## src/rtl/act_loader_pkg.sv

```systemverilog
// Shared types and constants for the activation loader and its raster counter.
// Padding support is selected in act_loader with the ACT_LOADER_PAD_EN macro.
package act_loader_pkg;

  localparam int IDX_WIDTH = 16;

  typedef logic [IDX_WIDTH-1:0] idx_t;
  typedef logic [1:0]           state_t;

  localparam state_t ST_IDLE = 2'd0;
  localparam state_t ST_LOAD = 2'd1;
  localparam state_t ST_DONE = 2'd2;

  function automatic int pad_of(input int kernel_dim);
    return kernel_dim / 2;
  endfunction

endpackage

```

## src/rtl/act_loader_raster_counter.sv

```systemverilog
// Three-level wrapping x/y/entry coordinate counter with clear, advance and a last flag.
// Shared by the activation loader and the conv output collector.
module act_loader_raster_counter
  import act_loader_pkg::*;
#(
  parameter int MAXD  = 5,
  parameter int NUM_E = 1,
  parameter int W     = IDX_WIDTH
) (
  input  logic         clk_i,
  input  logic         rst_i,
  input  logic         clear_i,
  input  logic         advance_i,
  output logic [W-1:0] x_o,
  output logic [W-1:0] y_o,
  output logic [W-1:0] e_o,
  output logic         last_o
);

  localparam logic [W-1:0] D_LAST = W'(MAXD - 1);
  localparam logic [W-1:0] E_LAST = W'(NUM_E - 1);

  logic [W-1:0] x_q, x_d, y_q, y_d, e_q, e_d;
  logic         x_wrap, y_wrap;

  assign x_wrap = (x_q == D_LAST);
  assign y_wrap = (y_q == D_LAST);
  assign last_o = x_wrap && y_wrap && (e_q == E_LAST);

  always_comb begin
    x_d = x_q;
    y_d = y_q;
    e_d = e_q;
    if (clear_i) begin
      x_d = '0;
      y_d = '0;
      e_d = '0;
    end else if (advance_i) begin
      if (x_wrap) begin
        x_d = '0;
        if (y_wrap) begin
          y_d = '0;
          e_d = last_o ? '0 : e_q + W'(1);
        end else begin
          y_d = y_q + W'(1);
        end
      end else begin
        x_d = x_q + W'(1);
      end
    end
  end

  always_ff @(posedge clk_i or posedge rst_i) begin
    if (rst_i) begin
      x_q <= '0;
      y_q <= '0;
      e_q <= '0;
    end else begin
      x_q <= x_d;
      y_q <= y_d;
      e_q <= e_d;
    end
  end

  assign x_o = x_q;
  assign y_o = y_q;
  assign e_o = e_q;

endmodule

```

## src/rtl/act_loader.sv

```systemverilog
// Streams activation words into the conv layer memory in raster order (x, y, entry).
// Define ACT_LOADER_PAD_EN to generate zero border writes of width KERNEL_DIM/2.
module act_loader
  import act_loader_pkg::*;
#(
  parameter int NUM_INPUTS = 1,
  parameter int INPUT_DIM  = 5,
  parameter int KERNEL_DIM = 3,
  parameter int DATA_SIZE  = 64,
  parameter int IDX_W      = IDX_WIDTH
) (
  input  logic                      clk_i,
  input  logic                      rst_i,
  input  logic                      start_i,
  input  logic                      in_valid_i,
  input  logic [DATA_SIZE-1:0]      in_data_i,
  output logic                      in_ready_o,
  output logic                      want_write_o,
  output logic [DATA_SIZE-1:0]      write_data_o,
  output logic [2:0][IDX_W-1:0]     in_index_act_o,
  output logic                      busy_o,
  output logic                      done_o
);

`ifdef ACT_LOADER_PAD_EN
  localparam bit PAD_EN = 1'b1;
`else
  localparam bit PAD_EN = 1'b0;
`endif
  localparam int PAD  = PAD_EN ? pad_of(KERNEL_DIM) : 0;
  localparam int MAXD = INPUT_DIM + 2 * PAD;

  state_t                  state_q, state_d;
  logic                    fin_q, fin_d;
  logic                    want_write_q;
  logic [DATA_SIZE-1:0]    write_data_q;
  logic [2:0][IDX_W-1:0]   index_q;

  logic [IDX_W-1:0]        x, y, e;
  logic                    last, is_pad, loading, issue, clear;

  act_loader_raster_counter #(
    .MAXD  (MAXD),
    .NUM_E (NUM_INPUTS),
    .W     (IDX_W)
  ) u_raster (
    .clk_i     (clk_i),
    .rst_i     (rst_i),
    .clear_i   (clear),
    .advance_i (issue),
    .x_o       (x),
    .y_o       (y),
    .e_o       (e),
    .last_o    (last)
  );

`ifdef ACT_LOADER_PAD_EN
  localparam logic [IDX_W-1:0] LO = IDX_W'(PAD);
  localparam logic [IDX_W-1:0] HI = IDX_W'(PAD + INPUT_DIM);
  assign is_pad = (x < LO) || (x >= HI) || (y < LO) || (y >= HI);
`else
  assign is_pad = 1'b0;
`endif

  // fin_q marks the final write in flight; it stalls the counters until DONE
  assign loading = (state_q == ST_LOAD) && !fin_q;
  assign issue   = loading && (is_pad || in_valid_i);
  assign clear   = (state_q == ST_IDLE) && start_i;

  always_comb begin
    state_d = state_q;
    fin_d   = fin_q;
    case (state_q)
      ST_IDLE: begin
        fin_d = 1'b0;
        if (start_i) state_d = ST_LOAD;
      end
      ST_LOAD: begin
        if (fin_q) begin
          state_d = ST_DONE;
          fin_d   = 1'b0;
        end else if (issue && last) begin
          fin_d = 1'b1;
        end
      end
      ST_DONE: state_d = ST_IDLE;
      default: begin
        state_d = ST_IDLE;
        fin_d   = 1'b0;
      end
    endcase
  end

  always_ff @(posedge clk_i or posedge rst_i) begin
    if (rst_i) begin
      state_q      <= ST_IDLE;
      fin_q        <= 1'b0;
      want_write_q <= 1'b0;
      write_data_q <= '0;
      index_q      <= '0;
    end else begin
      state_q      <= state_d;
      fin_q        <= fin_d;
      want_write_q <= issue;
      if (issue) begin
        write_data_q <= is_pad ? '0 : in_data_i;
        index_q      <= {e, y, x};
      end
    end
  end

  assign in_ready_o     = loading && !is_pad;
  assign want_write_o   = want_write_q;
  assign write_data_o   = write_data_q;
  assign in_index_act_o = index_q;
  assign busy_o         = (state_q == ST_LOAD);
  assign done_o         = (state_q == ST_DONE);

endmodule
```

## config.mk

```make
export PLATFORM = ihp-sg13g2
export DESIGN_NAME = act_loader
export DESIGN_NICKNAME = d
export VERILOG_FILES = /design/src/rtl/act_loader_pkg.sv /design/src/rtl/act_loader_raster_counter.sv /design/src/rtl/act_loader.sv
export SDC_FILE = /design/constraint.sdc
export NUM_CORES = 1
export LEC_CHECK = 0
export BUFFER_PORTS_ARGS = -buffer_cell sg13g2_buf_2
export CORE_ASPECT_RATIO = 0.75
export CORE_MARGIN = 17
export CORE_UTILIZATION = 40
export DETAILED_ROUTE_END_ITERATION = 7
export PLACE_DENSITY = 0.71
export SLEW_MARGIN = 20
export SYNTH_ARGS = -nofsm -noshare
export SYNTH_HDL_FRONTEND = slang
export SYNTH_SLANG_ARGS = --single-unit
```

## constraint.sdc

```tcl
create_clock -name clk_i -period 3.3 [get_ports clk_i]
set_clock_uncertainty 0.15 [all_clocks]
set_input_delay 0.33 -clock clk_i [delete_from_list [all_inputs] [get_ports clk_i]]
set_output_delay 0.33 -clock clk_i [all_outputs]
set_load 0.01 [all_outputs]
```

# Word level (Yosys, flattened, before mapping)

Index checks and enable logic that the tools add are counted.
Widths: inputs -> output; s select.

Bits in registers: 164
Output and inout port bits: 116
Word-level logic and storage cells: 52

Add/subtract/negate cells: 3
Eq/ne operators: 6
Multiplexer cells: 18
Reduce and logical (&&, ||, !) cells: 15

Operators by type and width:

| cell                  | number |
|---|---|
| $mux 16               | 12 |
| $add 16x1->16 const B | 3 |
| $eq 16x3->1 const B   | 2 |
| $logic_not 16->1      | 1 |
| $logic_and 1x1->1     | 6 |
| $reduce_bool 2->1     | 3 |
| $mux 2                | 2 |
| $pmux 2 s2            | 1 |
| $reduce_and 2->1      | 2 |
| $reduce_and 3->1      | 1 |
| $eq 2x1->1 const B    | 1 |
| $eq 2x2->1 const B    | 1 |
| $logic_not 2->1       | 1 |
| $mux 1                | 2 |
| $ne 2x1->1 const B    | 1 |
| $ne 2x2->1 const B    | 1 |
| $pmux 1 s2            | 1 |
| $logic_not 1->1       | 1 |

# Logic depth before layout (Yosys ltp)

Gate-level depths: netlist (run 1).

Depth in word-level cells: 8
Depth in mapped cells: 8

# Hierarchy

Synthesis (run 1) repeated with hierarchy kept, for this count alone.

Cell total of the unflattened synthesis: 549
Area, all modules: 13127.1 µm²

By module, submodules not included:

| module                    | times used | cells an instance | area each (µm²) | seq. area each (µm²) |
|---|---|---|---|---|
| act_loader                | 1          | 256               | 8337.2          | 5682.7 |
| act_loader_raster_counter | 1          | 293               | 4790.0          | 2351.5 |

# Least setup slack after synthesis (run 1)

No wires, ideal clock.

Kind: reg-to-reg
Start point: register u_raster.e_q[0], in the netlist u_raster.e_o[0]
End point: register u_raster.e_q[14], in the netlist u_raster.e_o[14]
Data arrival time: 1.220 ns
Data required time: 3.028 ns
Path slack: 1.808 ns
Cell stages (with the launch flop): 9
Buffers on the path: 3
Clock period less this slack: 1.492 ns
Cell sequence: dfrbpq_1 > buf_8 > and4_1 > buf_8 > and4_1 > buf_8 > nand4_1 > nor3_2 > mux2_1

Longest elaborated chain between the ends: 7
Elaborated cells between the ends (all ways): 8
Classes of those cells: 1 x add/sub; 5 x mux; 2 x reduce/logical

RTL lines:

| element                                               | RTL line                        | text |
|---|---|---|
| start, declared                                       | act_loader_raster_counter.sv:23 | `logic [W-1:0] x_q, x_d, y_q, y_d, e_q, e_d;` |
| start signal, assigned                                | act_loader_raster_counter.sv:57 | `e_q <= '0;` |
| start signal, assigned                                | act_loader_raster_counter.sv:61 | `e_q <= e_d;` |
| branches (longest 2 deep; another with $add 16x1->16) | --                              |  |
| $mux 16 (*)                                           | act_loader_raster_counter.sv:43 | `e_d = last_o ? '0 : e_q + W'(1);` |
| $mux 16 (*)                                           | act_loader_raster_counter.sv:41 | `if (y_wrap) begin` |
| $mux 16 (*)                                           | act_loader_raster_counter.sv:39 | `if (x_wrap) begin` |
| $mux 16 (*)                                           | act_loader_raster_counter.sv:38 | `end else if (advance_i) begin` |
| $mux 16 (*)                                           | act_loader_raster_counter.sv:34 | `if (clear_i) begin` |

Mark *: on every way between the ends. The select of a mux whose other input is x is not followed.
A chain may end at the register's enable or synchronous reset.

# Final worst setup path (run 1)

Start point: register u_raster.x_q[3], in the netlist u_raster.x_o[3]
End point: register u_raster.e_q[2], in the netlist u_raster.e_o[2]

Longest elaborated chain between the ends: 8
Elaborated cells between the ends (all ways): 10
Classes of those cells: 1 x eq/ne; 5 x mux; 4 x reduce/logical

RTL lines:

| element                        | RTL line                        | text |
|---|---|---|
| start, declared                | act_loader_raster_counter.sv:23 |  |
| start signal, assigned         | act_loader_raster_counter.sv:55 | `x_q <= '0;` |
| start signal, assigned         | act_loader_raster_counter.sv:59 | `x_q <= x_d;` |
| $eq 16x3->1 (*)                | act_loader_raster_counter.sv:26 | `assign x_wrap = (x_q == D_LAST);` |
| $logic_and 1x1->1 (2 in a row) | act_loader_raster_counter.sv:28 | `assign last_o = x_wrap && y_wrap && (e_q == E_LAST);` |
| $mux 16                        | act_loader_raster_counter.sv:43 |  |
| $mux 16                        | act_loader_raster_counter.sv:41 |  |
| $mux 16                        | act_loader_raster_counter.sv:39 |  |
| $mux 16                        | act_loader_raster_counter.sv:38 |  |
| $mux 16                        | act_loader_raster_counter.sv:34 |  |

Every way passes the cells marked *; elsewhere a longest branch is shown, timed or not. The select of a mux whose other input is x is not followed.

==> tab_implementation.tex, run 1 <==
\begin{tabular}{lr}
\hline
Metric & Value \\
\hline
\multicolumn{2}{l}{\textbf{Yosys}} \\
Nets in the synthesized netlist & $\sim$670 \\
Post-synthesis xor/xnor area fraction & 0.0211 \\
Main combinational cell family by area after synthesis & simple AND/OR/NAND/NOR gates \\
Share of cell area taken by muxes after synthesis & 0.137 \\
Share of the synthesized area in compound gates (AO/OA/AOI/OAI) & 0.0451 \\
Flip-flop and latch count after synthesis & 164 \\
Share of synthesized cell area in and, or, nand and nor gates & 0.139 \\
Top cell type by total area after synthesis & sg13g2\_dfrbpq\_1 \\
Syn. warnings & 1 \\
Sequential area share after synthesis & 0.614 \\
Synth area leaders & sg13g2\_dfrbpq\_1 61\%, sg13g2\_mux2\_1 14\%, sg13g2\_nand2\_1 2.6\% \\
Count of unique library cells instantiated by Yosys & 30 \\
Synthesized netlist cell count & between 500 and 600 \\
Post-synthesis cell area & 13100 µm² \\
Mean instance size in the synthesized netlist & between 20 and 25 µm² \\
Portion of synthesized cell area occupied by the leading cell type & 0.614 \\
\multicolumn{2}{l}{\textbf{Clock tree}} \\
CTS HTree Levels & 5 \\
Number of clock buffers inserted by TritonCTS & 49 \\
CTS tree & built \\
Count of clock tree sinks & roughly 160 \\
Bufs on Longest Clock Path & 3 \\
CTS Root Buffer Type & sg13g2\_buf\_8 \\
Later-pin clock latency in the skew report & around 370 ps \\
Buffers inserted during post-CTS setup optimization & 0 \\
Clock slew seen by the registers of the worst setup and hold paths & about 30 ps \\
Number of instances resized during post-cts repair & 0 \\
\multicolumn{2}{l}{\textbf{Placed design}} \\
Final HPWL from detailed placement & 20100 µm \\
Final estimated routing congestion in global placement & 0.486 \\
Area of placed instances & 14700 µm² \\
Number of input and output port buffers inserted & 183 \\
\multicolumn{2}{l}{\textbf{Run status}} \\
Outcome & finished with violations \\
Violated checks & max-fanout violations \\
\multicolumn{2}{l}{\textbf{Route}} \\
Router iterations before antenna repair & 4 \\
Drt initial violations & 326 \\
Per-cell routed wire length & 32.5 µm \\
Per-cell via count in the routed design & just over 6 \\
Final WL & 29700 µm \\
Residual DRC count & 0 \\
Count of vias placed by the detailed router & between 5000 and 6000 \\
Post-DRT Antenna Nets & 0 \\
\multicolumn{2}{l}{\textbf{Die}} \\
Top-Level Pins & 184 \\
Starting utilization of the core area & 0.415 \\
Die Span Y & 191 µm \\
Area of the core & 31500 µm² \\
Area of the die & 46300 µm² \\
N\_taps & 0 \\
Die extent in x & 243 µm \\
Std cell rows & 40 \\
\multicolumn{2}{l}{\textbf{Final layout}} \\
Final-stage net count & about 980 \\
Area grow syn2layout & 32.3\% \\
Fraction of layout instances using a drive strength above 1 & 0.264 \\
Leading cell types in the layout, fill and taps excluded & 183 x sg13g2\_buf\_2, 164 x sg13g2\_dfrbpq\_1, 99 x sg13g2\_mux2\_1 \\
Antenna diodes & 0 \\
Final Instance Area & 17300 µm² \\
Post-Route Utilization & 0.549 \\
Commonest non-fill, non-tap cell in the layout & sg13g2\_buf\_2 \\
\multicolumn{2}{l}{\textbf{Setup path}} \\
Crit Path Category & flop to flop \\
Startpoint of the worst-slack reg-to-reg timing path & u\_raster.x\_o[3]\$\_DFFE\_PP0P\_ \\
Biggest cell delay along the critical path & 400 ps \\
Crit-path most repeated cell & sg13g2\_buf\_1 \\
Crit Path Max Fanout & 8 \\
Critical path buffers and inverters & 2 \\
Startpoint class of the critical path & flop \\
CP Capture Type & flop \\
Length in cells of the worst reg-to-reg path & 7 \\
Arrival time at the worst endpoint & 2130 ps \\
Worst reg2reg endpoint & u\_raster.e\_o[2]\$\_DFFE\_PP0P\_ \\
Largest delay share family, worst path & simple AND/OR/NAND/NOR gates \\
Cell type of the slowest stage on the worst timing path & sg13g2\_nand4\_1 \\
Critical path required time & between 3000 and 4000 ps \\
Reg2reg setup slack & 1260 ps \\
Critical path, cell by cell & nor4\_2, and4\_1, nand4\_1, buf\_1, buf\_1, or3\_1, a21oi\_1 \\
\multicolumn{2}{l}{\textbf{STA}} \\
Setup repair after global routing missed its margin & no \\
Setup violations, final & 0 \\
Highest Clock Rate & between 400 and 500 MHz \\
Slew Limit Fails & 0 \\
Portion of the clock cycle consumed by the worst path in the final layout & 0.619 \\
Number of max-fanout violations in the final report & 1 \\
Rel. slew slack & 0.836 \\
Final count of hold timing violations & 0 \\
Total negative setup slack & 0 ps \\
Minimum clock period & 2040 ps \\
Transition time of the tightest slew-check pin & approximately 400 ps \\
\multicolumn{2}{l}{\textbf{Hold path}} \\
Worst min path class & primary input to asynchronous set/reset pin \\
\multicolumn{2}{l}{\textbf{Global routing}} \\
Vias in the first global route & a little under 6000 \\
Global-route wire length before repair & approximately 43000 µm \\
Global Route Usage Sum & 0.0817 \\
Largest net degree at the start of global routing & 17 \\
Number of antenna violations at the first check in global routing & 0 \\
Total congestion overflow & 0 \\
\multicolumn{2}{l}{\textbf{Power and ir drop}} \\
Power per cell area & 332 nW/µm² \\
Worst vdd ir & 3.33 mV \\
Leakage power summed over all cells & 1.04 µW \\
Power consumption & 5750 µW \\
\multicolumn{2}{l}{\textbf{Run}} \\
Max-cap viol count & 0 \\
\hline
\end{tabular}
-- power by group --
part           internal, µW  total [µW]  switching (µW)
Sequential             2950        3050             102
Combinational           310         612             302
Clock                  1440        2090             652
Total                  4700        5750            1060
-- cell type report --
cell class,instances,area [µm²]
Fill cell,1583,14200
Sequential cell,164,8030
Multi-Input combinational cell,369,4480
Timing Repair Buffer,307,3140
Clock buffer,49,1500
Inverter,22,125
Clock inverter,4,21.8
-- registers in the layout, summed over array words and instances, names as in the netlist --
name and flops:
u_raster.e_o 16, u_raster.y_o 16, fin_q 1, write_data_o 64, in_index_act_o 48, u_raster.x_o 16, want_write_o 1, state_q 2
-- synthesized netlist by cell type --
cell / instances
sg13g2_buf_8: 5
sg13g2_buf_4: 3
sg13g2_inv_1: 20
sg13g2_nor2_1: 33
sg13g2_nand4_1: 17
sg13g2_nor4_2: 4
sg13g2_a22oi_1: 1
sg13g2_nand3b_1: 4
sg13g2_inv_2: 2
sg13g2_dfrbpq_1: 164
sg13g2_and3_1: 4
sg13g2_a21o_1: 2
sg13g2_and2_1: 9
sg13g2_buf_2: 17
sg13g2_and4_1: 7
sg13g2_nor3_1: 7
sg13g2_nand2_1: 47
sg13g2_o21ai_1: 37
sg13g2_xnor2_1: 17
sg13g2_nor4_1: 12
sg13g2_or4_1: 6
sg13g2_nor3_2: 3
sg13g2_buf_1: 17
sg13g2_nor2b_1: 3
sg13g2_or3_1: 12
sg13g2_nand3_1: 14
sg13g2_mux2_1: 99
sg13g2_xor2_1: 2
sg13g2_nand2b_1: 5
sg13g2_a21oi_1: 24
-- worst register-to-register path, stage by stage, from the launching register on --
cell and delay, ps:
sg13g2_dfrbpq_1 220, sg13g2_nor4_2 220, sg13g2_and4_1 290, sg13g2_nand4_1 400, sg13g2_buf_1 220, sg13g2_buf_1 180
sg13g2_or3_1 170, sg13g2_a21oi_1 70
-- through the flow --
| stage | cells | worst slack (ps) | hold slack [ps] |
|---|---|---|---|
| after floorplan | 597 | 1190 | 135 |
| after global placement | 798 | 1280 | 126 |
| after detailed placement | 798 | 1180 | 127 |
| after CTS | 909 | 1260 | 1.99 |
| after global routing | 915 | 1140 | 109 |
| final | 915 | 1260 | 117 |
-- how the worst max path moves through the flow --
stage / slack, ps / end / startpoint / cells after the start
2_1_floorplan: 1190 / fin_q$_DFFE_PP0N_ / rst_i / 1
3_3_place_gp: 1280 / u_raster.e_o[2]$_DFFE_PP0P_ / in_valid_i / 8
3_5_place_dp: 1180 / write_data_o[53]$_DFFE_PP0P_ / in_valid_i / 8
4_1_cts: 1260 / u_raster.e_o[2]$_DFFE_PP0P_ / u_raster.x_o[3]$_DFFE_PP0P_ / 7
5_1_grt: 1140 / u_raster.e_o[2]$_DFFE_PP0P_ / u_raster.x_o[5]$_DFFE_PP0P_ / 7
6_report: 1260 / u_raster.e_o[2]$_DFFE_PP0P_ / u_raster.x_o[3]$_DFFE_PP0P_ / 7
-- logic make-up after synthesis --
logic type             after synthesis
AO/OA/AOI/OAI                       64
XOR/XNOR                            19
buffers and inverters               64
flip-flops                         164
multiplexers                        99
AND/OR/NAND/NOR                    187
-- routing by layer --
layer	track usage	routed length (µm)	vias up
Metal4	0.00104	423	0
Metal5	0	0	-
Metal1	-	-	2859
Metal3	0.145	14600	85
Metal2	0.185	14700	2718
-- timing repair --
| item | 4_1_cts | 5_1_grt |
|---|---|---|
| setup endpoints to repair | 0 | 0 |
| hold endpoints to repair | 58 | 6 |
| hold buffers | 58 | 6 |
Power figures use the tool's default switching activity.
==> inputs of run 2 (changes only) <==
Settings changed: PLACE_DENSITY 0.71 to 0.68.
Clock period 3.3 ns to 1.9 ns, I/O delays scaled along.
==> run 2 against run 1 <==
  * The run still ends with max-fanout violations unresolved
  * Combinational power is 75% higher
  * Non-clock buffer count increased by 18
  * Final area increased by 1.0%
  * Sequential power grew 73%
  * Sequential cell count unchanged
  * Register-to-register slack got worse by 1100 ps
  * Count of clock-buffer cells in the layout did not move
  * Final cell count is 2.0% higher
  * Worst hold slack worse by 80 ps
  * Critical path type unchanged
==> tab_implementation.tex, run 2 (synthesis results as in run 1) <==
\begin{tabular}{lr}
\hline
Metric & Value \\
\hline
\multicolumn{2}{l}{\textbf{Final layout}} \\
Final-stage net count & 999 \\
Fraction of layout instances using a drive strength above 1 & 0.272 \\
Leading cell types in the layout, fill and taps excluded & 193 x sg13g2\_buf\_2, 164 x sg13g2\_dfrbpq\_1, 99 x sg13g2\_mux2\_1 \\
Commonest non-fill, non-tap cell in the layout & sg13g2\_buf\_2 \\
Antenna diodes & 0 \\
Number of flip-flops under the largest register name & 64 \\
Area grow syn2layout & 33.7\% \\
Final Instance Area & 17500 µm² \\
\multicolumn{2}{l}{\textbf{Clock tree}} \\
Buffers inserted during post-CTS setup optimization & 0 \\
Later-pin clock latency in the skew report & 370 ps \\
CTS Root Buffer Type & sg13g2\_buf\_8 \\
Number of instances resized during post-cts repair & 0 \\
Count of clock tree sinks & 164 \\
Cts-stage hold buffer count & 65 \\
Number of clock buffers inserted by TritonCTS & 49 \\
Bufs on Longest Clock Path & 3 \\
Clock slew seen by the registers of the worst setup and hold paths & 30 ps \\
CTS tree & built \\
CTS HTree Levels & 5 \\
\multicolumn{2}{l}{\textbf{Placed design}} \\
Number of input and output port buffers inserted & 183 \\
Final estimated routing congestion in global placement & between 0.5 and 0.6 \\
Final HPWL from detailed placement & 20400 µm \\
Area of placed instances & 14900 µm² \\
\multicolumn{2}{l}{\textbf{Global routing}} \\
Total congestion overflow & 0 \\
Number of antenna violations at the first check in global routing & 0 \\
Vias in the first global route & about 6100 \\
Global-route wire length before repair & 44000 µm \\
Largest net degree at the start of global routing & 17 \\
Global Route Usage Sum & 0.0826 \\
\multicolumn{2}{l}{\textbf{Route}} \\
Per-cell via count in the routed design & 6.03 \\
Count of vias placed by the detailed router & 5622 \\
Final WL & 29200 µm \\
Post-DRT Antenna Nets & 0 \\
Residual DRC count & 0 \\
Router iterations before antenna repair & 4 \\
Drt initial violations & 198 \\
Per-cell routed wire length & roughly 31 µm \\
\multicolumn{2}{l}{\textbf{STA}} \\
Setup repair after global routing missed its margin & no \\
Rel. slew slack & 0.879 \\
Number of max-fanout violations in the final report & 1 \\
Final count of hold timing violations & 0 \\
Transition time of the tightest slew-check pin & roughly 300 ps \\
Setup violations, final & 0 \\
Portion of the clock cycle consumed by the worst path in the final layout & 0.906 \\
Slew Limit Fails & 0 \\
Highest Clock Rate & 581 MHz \\
Minimum clock period & 1720 ps \\
Total negative setup slack & 0 ps \\
\multicolumn{2}{l}{\textbf{Die}} \\
Top-Level Pins & 184 \\
Die extent in x & 243 µm \\
N\_taps & 0 \\
Area of the die & between 40000 and 50000 µm² \\
Die Span Y & between 150 and 200 µm \\
Area of the core & around 31000 µm² \\
Starting utilization of the core area & 0.415 \\
Std cell rows & 40 \\
\multicolumn{2}{l}{\textbf{Power and ir drop}} \\
Leakage power summed over all cells & 1.02 µW \\
Relative contribution of the clock network to total power & 0.365 \\
Power per cell area & about 570 nW/µm² \\
Net Sw Frac & 0.182 \\
Worst vdd ir & 41.6 mV \\
Register share of total power & 0.528 \\
Cell-internal power & 8170 µW \\
Share of power burned in combinational logic & 0.107 \\
Switching Power & 1820 µW \\
\multicolumn{2}{l}{\textbf{Setup path}} \\
Crit Path Category & flop to flop \\
Critical Path Start & state\_q[1]\$\_DFFE\_PP0P\_ \\
Critical path required time & $\sim$2000 ps \\
Worst reg2reg endpoint & write\_data\_o[12]\$\_DFFE\_PP0P\_ \\
Reg2reg setup slack & 180 ps \\
Startpoint class of the critical path & flop \\
Crit Path Max Fanout & 8 \\
Capture point of the worst path & write\_data\_o[12]\$\_DFFE\_PP0P\_ \\
Arrival time at the worst endpoint & 1820 ps \\
CP Capture Type & flop \\
Length in cells of the worst reg-to-reg path & 7 \\
Startpoint of the worst-slack reg-to-reg timing path & state\_q[1]\$\_DFFE\_PP0P\_ \\
\multicolumn{2}{l}{\textbf{Hold path}} \\
Worst min path class & primary input to asynchronous set/reset pin \\
\multicolumn{2}{l}{\textbf{Run status}} \\
Outcome & finished with violations \\
Violated checks & max-fanout violations \\
\multicolumn{2}{l}{\textbf{Run}} \\
Max-cap viol count & 0 \\
\hline
\end{tabular}
==> run 2: changes by cell type in the layout (fill, tap and decap cells not counted) <==
cell / previous run / this run
sg13g2_buf_2: 183 / 193
sg13g2_buf_1: 60 / 65
sg13g2_buf_4: 0 / 2
sg13g2_dlygate4sd3_1: 64 / 65
sg13g2_inv_2: 3 / 2
sg13g2_inv_4: 0 / 1
==> run 2: layout make-up <==
type                    count  area (µm²)
fillers                  1600       14000
flip-flops and latches    164        8030
multi-input cells         369        4480
repair buffers            325        3310
clock buffers              49        1500
inverters                  22         129
clock inverters             4        21.8
==> run 2: worst max-delay path: stages (launching register included) <==
cell and delay, ps:
sg13g2_dfrbpq_1 180, sg13g2_nand2b_1 170, sg13g2_inv_2 120, sg13g2_nand2_1 190, sg13g2_inv_2 170, sg13g2_buf_2 170, sg13g2_buf_1 240, sg13g2_mux2_1 220
==> run 2: routing by layer <==
layer | track usage | wire (µm) | share of wire | vias up
Metal1 | - | - | - | 2897
Metal2 | 0.186 | 14600 | 0.50 | 2683
Metal3 | 0.147 | 14300 | 0.49 | 42
Metal4 | 0.00122 | 385 | 0.013 | 0
Metal5 | 0 | 0 | 0 | -
==> run 2: how the worst min path moves through the flow <==
stage	end	slack, ps	cells past startpoint
after floorplan	state_q[1]$_DFFE_PP0P_	130	1
after global placement	in_index_act_o[17]$_DFFE_PP0P_	130	2
after detailed placement	in_index_act_o[25]$_DFFE_PP0P_	130	2
after CTS	state_q[0]$_DFFE_PP0P_	20	3
after global routing	write_data_o[9]$_DFFE_PP0P_	20	3
final	state_q[0]$_DFFE_PP0P_	40	3
==> run 2: power groups by stage <==
stage               Sequential [µW]  Clock, µW  Combinational, µW
global placement               5310          0                971
floorplan                      5320          0                508
detailed placement             5310          0                976
CTS                            5280       3670               1070
finish                         5280       3640               1070
global route                   5310       3840               1160
==> run 2: stage by stage <==
stage / util / hold slack, ps / total power [µW] / setup WS [ps] / instances
global placement: 0.473 / 129 / 6280 / 205 / 815
finish: 0.555 / 36.6 / 9990 / 179 / 933
floorplan: - / 135 / 5830 / 408 / 597
CTS: 0.555 / 20.0 / 10000 / 159 / 933
global route: 0.555 / 21.2 / 10300 / 35.3 / 933
detailed placement: 0.473 / 126 / 6290 / 147 / 815
